### src/rtl/pwm_led_ctrl.sv
// Memory-mapped N-channel PWM driver with a shared prescaled counter and double-buffered duties.
// Optional per-channel duty fading is enabled by defining PWM_LED_FADE_EN.
module pwm_led_ctrl #(
    parameter int NUM_CH      = 4,
    parameter int PWM_WIDTH   = 8,
    parameter int PRESC_WIDTH = 16,
    parameter int ADDR_WIDTH  = 8
) (
    input  logic                  clk,
    input  logic                  reset,
    input  logic                  cs,
    input  logic                  we,
    input  logic [ADDR_WIDTH-1:0] addr,
    input  logic [31:0]           wdata,
    output logic [31:0]           rdata,
    output logic [NUM_CH-1:0]     pwm_n
);

    localparam int WA = ADDR_WIDTH - 2;
    localparam logic [WA-1:0] W_CTRL  = WA'(0);
    localparam logic [WA-1:0] W_PRESC = WA'(1);
    localparam logic [WA-1:0] W_STAT  = WA'(2);
    localparam logic [WA-1:0] W_DUTY  = WA'(4);
    localparam logic [WA-1:0] W_FADE  = WA'(16);

    logic [WA-1:0] word;
    logic          wr_en;
    logic          rd_en;
    logic          unused_bits;

    assign word        = addr[ADDR_WIDTH-1:2];
    assign wr_en       = cs && we;
    assign rd_en       = cs && !we;
    assign unused_bits = ^{addr[1:0], wdata[31:PRESC_WIDTH]};

    logic                   en_q, en_d;
    logic [PRESC_WIDTH-1:0] presc_q, presc_d;
    logic [PRESC_WIDTH-1:0] pc_q, pc_d;
    logic [PWM_WIDTH-1:0]   cnt_q, cnt_d;
    logic                   tick;
    logic                   period_end;
    logic                   en_rise;
    logic [NUM_CH-1:0]      pwm_n_q, pwm_n_d;
    logic [31:0]            rdata_q, rdata_d;
    logic [31:0]            rd_val;
    logic [PWM_WIDTH-1:0]   duty_rd [NUM_CH];
`ifdef PWM_LED_FADE_EN
    logic [PRESC_WIDTH-1:0] fade_rd [NUM_CH];
`endif

    always_comb begin
        en_d = en_q;
        if (wr_en && word == W_CTRL) en_d = wdata[0];
        presc_d = presc_q;
        if (wr_en && word == W_PRESC) presc_d = wdata[PRESC_WIDTH-1:0];

        tick       = en_q && (pc_q == presc_q);
        period_end = tick && (cnt_q == {PWM_WIDTH{1'b1}});
        en_rise    = en_d && !en_q;

        // Counters are held at zero while disabled or being disabled, so STAT reads 0 at once
        if (!en_q || !en_d) begin
            pc_d  = '0;
            cnt_d = '0;
        end else begin
            pc_d  = tick ? '0 : pc_q + PRESC_WIDTH'(1);
            cnt_d = tick ? cnt_q + PWM_WIDTH'(1) : cnt_q;
        end
        if (wr_en && word == W_PRESC) pc_d = '0;
    end

    always_comb begin
        rd_val = '0;
        if (word == W_CTRL)       rd_val[0] = en_q;
        else if (word == W_PRESC) rd_val[PRESC_WIDTH-1:0] = presc_q;
        else if (word == W_STAT)  rd_val[PWM_WIDTH-1:0] = cnt_q;
        for (int c = 0; c < NUM_CH; c++) begin
            if (word == W_DUTY + WA'(c)) rd_val[PWM_WIDTH-1:0] = duty_rd[c];
`ifdef PWM_LED_FADE_EN
            if (word == W_FADE + WA'(c)) rd_val[PRESC_WIDTH-1:0] = fade_rd[c];
`endif
        end
        rdata_d = rd_en ? rd_val : rdata_q;
    end

    always_ff @(posedge clk or posedge reset) begin
        if (reset) begin
            en_q    <= 1'b0;
            presc_q <= '0;
            pc_q    <= '0;
            cnt_q   <= '0;
            pwm_n_q <= '1;
            rdata_q <= '0;
        end else begin
            en_q    <= en_d;
            presc_q <= presc_d;
            pc_q    <= pc_d;
            cnt_q   <= cnt_d;
            pwm_n_q <= pwm_n_d;
            rdata_q <= rdata_d;
        end
    end

    genvar gi;
    generate
        for (gi = 0; gi < NUM_CH; gi++) begin : g_ch
            logic [PWM_WIDTH-1:0] duty_q, duty_d;
            logic [PWM_WIDTH-1:0] act_q, act_d;
            logic                 duty_wr;

            assign duty_wr     = wr_en && (word == W_DUTY + WA'(gi));
            assign duty_rd[gi] = duty_q;
            // All-ones duty is forced fully on rather than (2**W-1)/2**W
            assign pwm_n_d[gi] = ~(en_q && (act_q == {PWM_WIDTH{1'b1}} || cnt_q < act_q));

`ifdef PWM_LED_FADE_EN
            logic [PRESC_WIDTH-1:0] fade_q, fade_d;
            logic [PRESC_WIDTH-1:0] fcnt_q, fcnt_d;
            logic                   fade_wr;

            assign fade_wr     = wr_en && (word == W_FADE + WA'(gi));
            assign fade_rd[gi] = fade_q;

            always_comb begin
                duty_d = duty_wr ? wdata[PWM_WIDTH-1:0] : duty_q;
                fade_d = fade_wr ? wdata[PRESC_WIDTH-1:0] : fade_q;
                act_d  = act_q;
                fcnt_d = fcnt_q;
                if (fade_q == '0) begin
                    if (en_rise || period_end) act_d = duty_q;
                end else if (period_end) begin
                    if (fcnt_q >= fade_q - PRESC_WIDTH'(1)) begin
                        fcnt_d = '0;
                        if (act_q < duty_q)      act_d = act_q + PWM_WIDTH'(1);
                        else if (act_q > duty_q) act_d = act_q - PWM_WIDTH'(1);
                    end else begin
                        fcnt_d = fcnt_q + PRESC_WIDTH'(1);
                    end
                end
                if (fade_wr) fcnt_d = '0;
            end

            always_ff @(posedge clk or posedge reset) begin
                if (reset) begin
                    duty_q <= '0;
                    act_q  <= '0;
                    fade_q <= '0;
                    fcnt_q <= '0;
                end else begin
                    duty_q <= duty_d;
                    act_q  <= act_d;
                    fade_q <= fade_d;
                    fcnt_q <= fcnt_d;
                end
            end
`else
            // act samples duty_q before this edge's write, so a write on the wrap edge waits a period
            always_comb begin
                duty_d = duty_wr ? wdata[PWM_WIDTH-1:0] : duty_q;
                act_d  = (en_rise || period_end) ? duty_q : act_q;
            end

            always_ff @(posedge clk or posedge reset) begin
                if (reset) begin
                    duty_q <= '0;
                    act_q  <= '0;
                end else begin
                    duty_q <= duty_d;
                    act_q  <= act_d;
                end
            end
`endif
        end
    endgenerate

    assign rdata = rdata_q;
    assign pwm_n = pwm_n_q;

endmodule

### config.mk
export PLATFORM = asap7
export DESIGN_NAME = pwm_led_ctrl
export DESIGN_NICKNAME = d
export VERILOG_FILES = /design/src/rtl/pwm_led_ctrl.sv
export SDC_FILE = /design/constraint.sdc
export NUM_CORES = 1
export LEC_CHECK = 0
export BUFFER_PORTS_ARGS = -buffer_cell BUFx2_ASAP7_75t_R
export CAP_MARGIN = 20
export CORE_UTILIZATION = 50
export CORNER = TC
export CTS_CLUSTER_SIZE = 20
export DETAILED_ROUTE_END_ITERATION = 16
export HOLD_SLACK_MARGIN = 2.0
export PLACE_DENSITY = 0.71
export SLEW_MARGIN = 15
export SYNTH_ARGS = -nofsm -noshare
export SYNTH_HDL_FRONTEND = slang
export SYNTH_SLANG_ARGS = --single-unit
### constraint.sdc
# times in ps, capacitances in fF
create_clock -name clk -period 620 [get_ports clk]
set_clock_uncertainty 20 [all_clocks]
set_input_delay 62 -clock clk [delete_from_list [all_inputs] [get_ports clk]]
set_output_delay 62 -clock clk [all_outputs]
set_load 5 [all_outputs]
---- After elaboration in Yosys (flattened, before gate mapping) ----
Cells that the tools add are included.
storage, ports and cells
  logic and storage cells ................. 77
  bits of input ports ..................... 44
  register bits ........................... 125
operators by class
  magnitude comparators ................... 4
  bitwise operators ....................... 4
  multiplexer cells ....................... 15
  eq/ne operators ......................... 12
  reduce and logical (&&, ||, !) cells .... 26
  add/sub/neg operators ................... 2
operators by type and width
  kind                     number
  $mux W8                  9
  $mux W16                 3
  $eq A8 B8 Y1 const B     5
  $lt A8 B8 Y1             4
  $eq A6 B3 Y1 const B     4
  $add A16 B1 Y16 const B  1
  $eq A16 B16 Y1           1
  $logic_and A1 B1 Y1      15
  $mux W15                 1
  $add A8 B1 Y8 const B    1
  $eq A6 B1 Y1 const B     1
  $eq A6 B2 Y1 const B     1
  $logic_not A6 Y1         1
  $logic_or A1 B1 Y1       6
  $not A1 Y1               4
  $logic_not A1 Y1         3
  $mux W1                  2
  $reduce_bool A2 Y1       1

---- Logic depth before layout (Yosys ltp) ----
  word-level depth ........................ 8
  gate-level depth with buffers ........... 9

---- Least setup slack after synthesis ----
Ideal clock, no wire load.
  kind .................................... flip-flop to flip-flop
  from .................................... reg cnt_q[4]
  to ...................................... reg g_ch[1].act_q[1]
  buffers on the path ..................... 2
  cell stages (with the launch flop) ...... 9
  slack ................................... 264.4 ps
  setup time .............................. 25.3 ps
  arrival ................................. 310.4 ps
  cell sequence ........................... DFFASRHQNx1 -> BUFx4f -> OR5x1 -> OR3x1 -> OR2x2 -> OR3x2 -> BUFx3 -> AND3x1 -> AOI21x1
between the ends
  word-level cells in the longest chain between the ends .. 3
RTL lines
  what                      RTL line  text
  start: declaration        39        logic [PWM_WIDTH-1:0] cnt_q, cnt_d;
  start signal: assignment  98        cnt_q <= cnt_d;
  $eq A8 B8 Y1              58        period_end = tick && (cnt_q == {PWM_WIDTH{1'b1}});
  $logic_and A1 B1 Y1       58
  $logic_or A1 B1 Y1        160       act_d = (en_rise || period_end) ? duty_q : act_q;
  end signal: assignment    169       act_q <= act_d;
  end: declaration          108       logic [PWM_WIDTH-1:0] act_q, act_d;
Every way passes these cells.
A chain may end at the register's enable or synchronous reset.

---- Worst setup path after layout ----
  from .................................... reg cnt_q[4]
  to ...................................... reg g_ch[0].act_q[4]
between the ends
  word-level cells in the longest chain between the ends .. 3
RTL lines
  what                    RTL line
  $eq A8 B8 Y1            58
  $logic_and A1 B1 Y1     58
  $logic_or A1 B1 Y1      160
  end signal: assignment  169
  end: declaration        108
Every way passes these cells.

==> impl_metrics.tcl <==
set metrics [dict create \
    slowest_delay_ps 95 \
    insertion_delay_ps 84 \
    critPathLaunch "cnt_q[4]" \
    place_hpwl_microns 1440 \
    worstPathRequired_ps 658 \
    final_antenna_net_count 0 \
    post-route-period-util_pct 69.0 \
    total_power_mw 0.602 \
    coreArea_sq_um 190 \
    reg2reg_from "cnt_q[4]" \
    regToRegEndpoint "g_ch[0].act_q[4]" \
    drv_slew 0 \
    initial_core_util_pct 50.7 \
    sequentialPowerShare_pct 39.6 \
    routedWlPerCell_microns 2.22 \
    finalSetupViolations 0 \
    dr.pass1.iters 4 \
    startpoint_type "flop" \
    drc 0 \
    rsz0062_at_grt "no" \
    cts_sinks 125 \
    netlist_area_sq_um 96.5 \
    worstMarginPinSlew_ps 255 \
    p_sw_mw 0.159 \
    pwr-share-comb_pct 14.3 \
    cp.arrival_ps 466 \
    clk_path_buf_depth 2 \
    worst-path-buf-inv 1 \
    finalHoldViolations 0 \
    design_area_sq_um 113 \
    vias_per_cell 7.36 \
    power_density_nw_per_um2 5350 \
    yosysWarnings 1 \
    synth.distinct_cells 33 \
    root_buffer "BUFx4" \
    insertedDiodeCount 0 \
    peakVddDrop_v 0.00177 \
    cts_resized 0 \
    pre_cts_slack_ps 203 \
    timing.fmax_ghz 2.34 \
    reg2reg_depth 7 \
    cts_buffers 17 \
    place_area_sq_um 105 \
    pwr-share-clk_pct 46.1 \
    layout_setup_ws_ps 192 \
    pin_count 80 \
    cp.depth 7 \
    layout.cells.non_filler 920 \
    ys_ff_latch 125 \
    path_delay_family "simple AND/OR/NAND/NOR gates" \
    ff2ff_setup_slack_ps 192 \
    rows 51 \
    grt_pass1_wl_microns 3210 \
    path_max_fanout 33 \
    die_x_microns 15.9 \
    dp.cells 861 \
    grt_max_degree 75 \
    cap_violations 0 \
    intPower_mw 0.443 \
    synth.avg_cell_area_sq_um 0.154 \
    hold_class "primary input to asynchronous set/reset pin" \
    layout.nets 849 \
    path_class "flop to flop" \
    drt_wl_total_microns 2040 \
    areaGrowthSynthToFinish_pct 16.6 \
    grt_usage_pct 10.2 \
    path_clk_slew_ps 13 \
    final_core_util_pct 59.1 \
    synth-seq-area-share_pct 49.1 \
    crit_path_cell_trace "OR5x1 > OR3x1 > OR2x2 > OR3x2 > BUFx3 > AND3x1 > AOI21x1" \
    fillCellCount 936 \
    cts_tree "built" \
    drt-initial-drc-count 205 \
    hold_ws_ps 4.42 \
    cpMaxStageDelayCell "DFFASRHQNx1" \
    switching_share_pct 26.4 \
    p_leak_nw 88.7 \
    fin_tns_setup_ps 0 \
    overflow 0 \
    syn-instance-count 627 \
    numPortBuffers 45 \
    min_period_ps 428 \
    first_global_vias 6124 \
    die_area_sq_um 253 \
    vias 6771 \
    gp_congestion 0.569 \
    run_status "finished clean" \
    crit_path_end_kind "flop" \
    htree_levels 4 \
    cp-endpoint "g_ch[0].act_q[4]" \
    layout-drive-gt1-share_pct 29.3 \
    die_y_microns 15.9 \
    slew_headroom_pct 20.2 \
]
[cells in the mapped netlist]
master	instances	area share, %
AND2x2	11	1.0
AND3x1	44	4.0
AND4x1	1	0.11
AO221x1	11	1.7
AO222x2	1	0.18
AO22x1	3	0.41
AOI21x1	34	4.1
AOI22x1	3	0.45
BUFx2	47	3.6
BUFx3	5	0.45
BUFx4f	1	0.12
BUFx6f	3	0.45
DFFASRHQNx1	125	49
INVx1	52	2.4
MAJx2	7	0.95
NAND2x1	68	6.2
NAND2x2	1	0.15
NOR2x1	3	0.27
OA211x2	9	1.1
OA21x2	59	6.2
OA222x2	2	0.36
OA22x2	3	0.45
OAI21x1	19	2.3
OAI22x1	25	3.8
OR2x2	14	1.3
OR3x1	24	2.2
OR3x2	1	0.11
OR4x1	20	2.1
OR5x1	6	0.73
TIEHIx1	1	0.045
TIELOx1	1	0.045
XNOR2x2	9	1.5
XOR2x2	14	2.3
[power by group through the flow]
stage,Sequential (mW),Combinational (mW),Clock [mW]
floorplan,0.239,0.0721,0
global placement,0.242,0.0816,0
detailed placement,0.242,0.0825,0
CTS,0.238,0.0857,0.279
global route,0.239,0.0900,0.287
finish,0.238,0.0861,0.278
[how the worst min path moves through the flow]
stage / start / end / slack (ps)
floorplan: rdata[10] / rdata[10] / 35
finish: reset / cnt_q[4] / 4
CTS: wdata[5] / g_ch[1].duty_q[5] / 7
global placement: rdata[11] / rdata[11] / 37
detailed placement: rdata[15] / rdata[15] / 37
global route: wdata[5] / g_ch[1].duty_q[5] / 4
[worst register-to-register path: stages (launching register included)]
cell	delay (ps)
DFFASRHQNx1	95
OR5x1	69
OR3x1	42
OR2x2	29
OR3x2	40
BUFx3	38
AND3x1	57
AOI21x1	13
[logic make-up after synthesis]
group / after synthesis / share of synthesized area [%]
other: 2 / 0.0906
buffers and inverters: 108 / 6.93
adders and majority gates: 7 / 0.952
DFF: 125 / 49.1
and+or+nand+nor: 193 / 18.1
AOI/OAI and AO/OA: 169 / 21.0
xor gates and xnor gates: 23 / 3.82
[what timing repair did]
action	CTS	global route
endpoints found under the hold margin	49	0
setup endpoints to repair	0	0
hold buffers	27	0
setup buffers	0	0
[layer usage]
metal | wire (microns) | global-route usage, % | share of wire, % | vias to the layer above
M1 | - | - | - | 2376
M2 | 740 | 23.8 | 36 | 3852
M3 | 1040 | 20.8 | 51 | 467
M4 | 197 | 2.68 | 9.7 | 76
M5 | 60 | 2.70 | 2.9 | 0
M6 | 0 | 0 | 0 | 0
M7 | 0 | 0 | 0 | -
[state kept, by name, indices dropped and copies added (netlist names)]
signal,cells
rdata,16
cnt_q,8
en_q,1
g_ch.act_q,32
presc_q,16
pc_q,16
pwm_n,4
g_ch.duty_q,32
[layout make-up]
cell class | instances | area, sq um | share of cell area, %
clock buffers | 31 | 5.69 | 5.05
clock inverters | 1 | 0.0729 | 0.0648
inverters | 52 | 2.30 | 2.05
multi-input cells | 392 | 42.3 | 37.6
flip-flops and latches | 125 | 47.4 | 42.1
well taps | 102 | 2.97 | 2.64
tie cells | 141 | 6.17 | 5.48
repair buffers | 76 | 5.60 | 4.98
[layout by cell type, fill, tap and decap left out, types with 9 or more instances in the layout]
cell type	Yosys	routed
OR4x1	20	20
BUFx10	0	22
DFFASRHQNx1	125	125
INVx1	52	51
NAND2x1	68	68
OR2x2	14	14
OA211x2	9	9
OR3x1	24	24
AND2x2	11	11
OA21x2	59	59
BUFx2	47	75
TIEHIx1	1	125
XOR2x2	14	14
TIELOx1	1	16
XNOR2x2	9	9
AO221x1	11	11
OAI22x1	25	25
AND3x1	44	44
AOI21x1	34	34
OAI21x1	19	19
(Power assumes the default switching activity.)
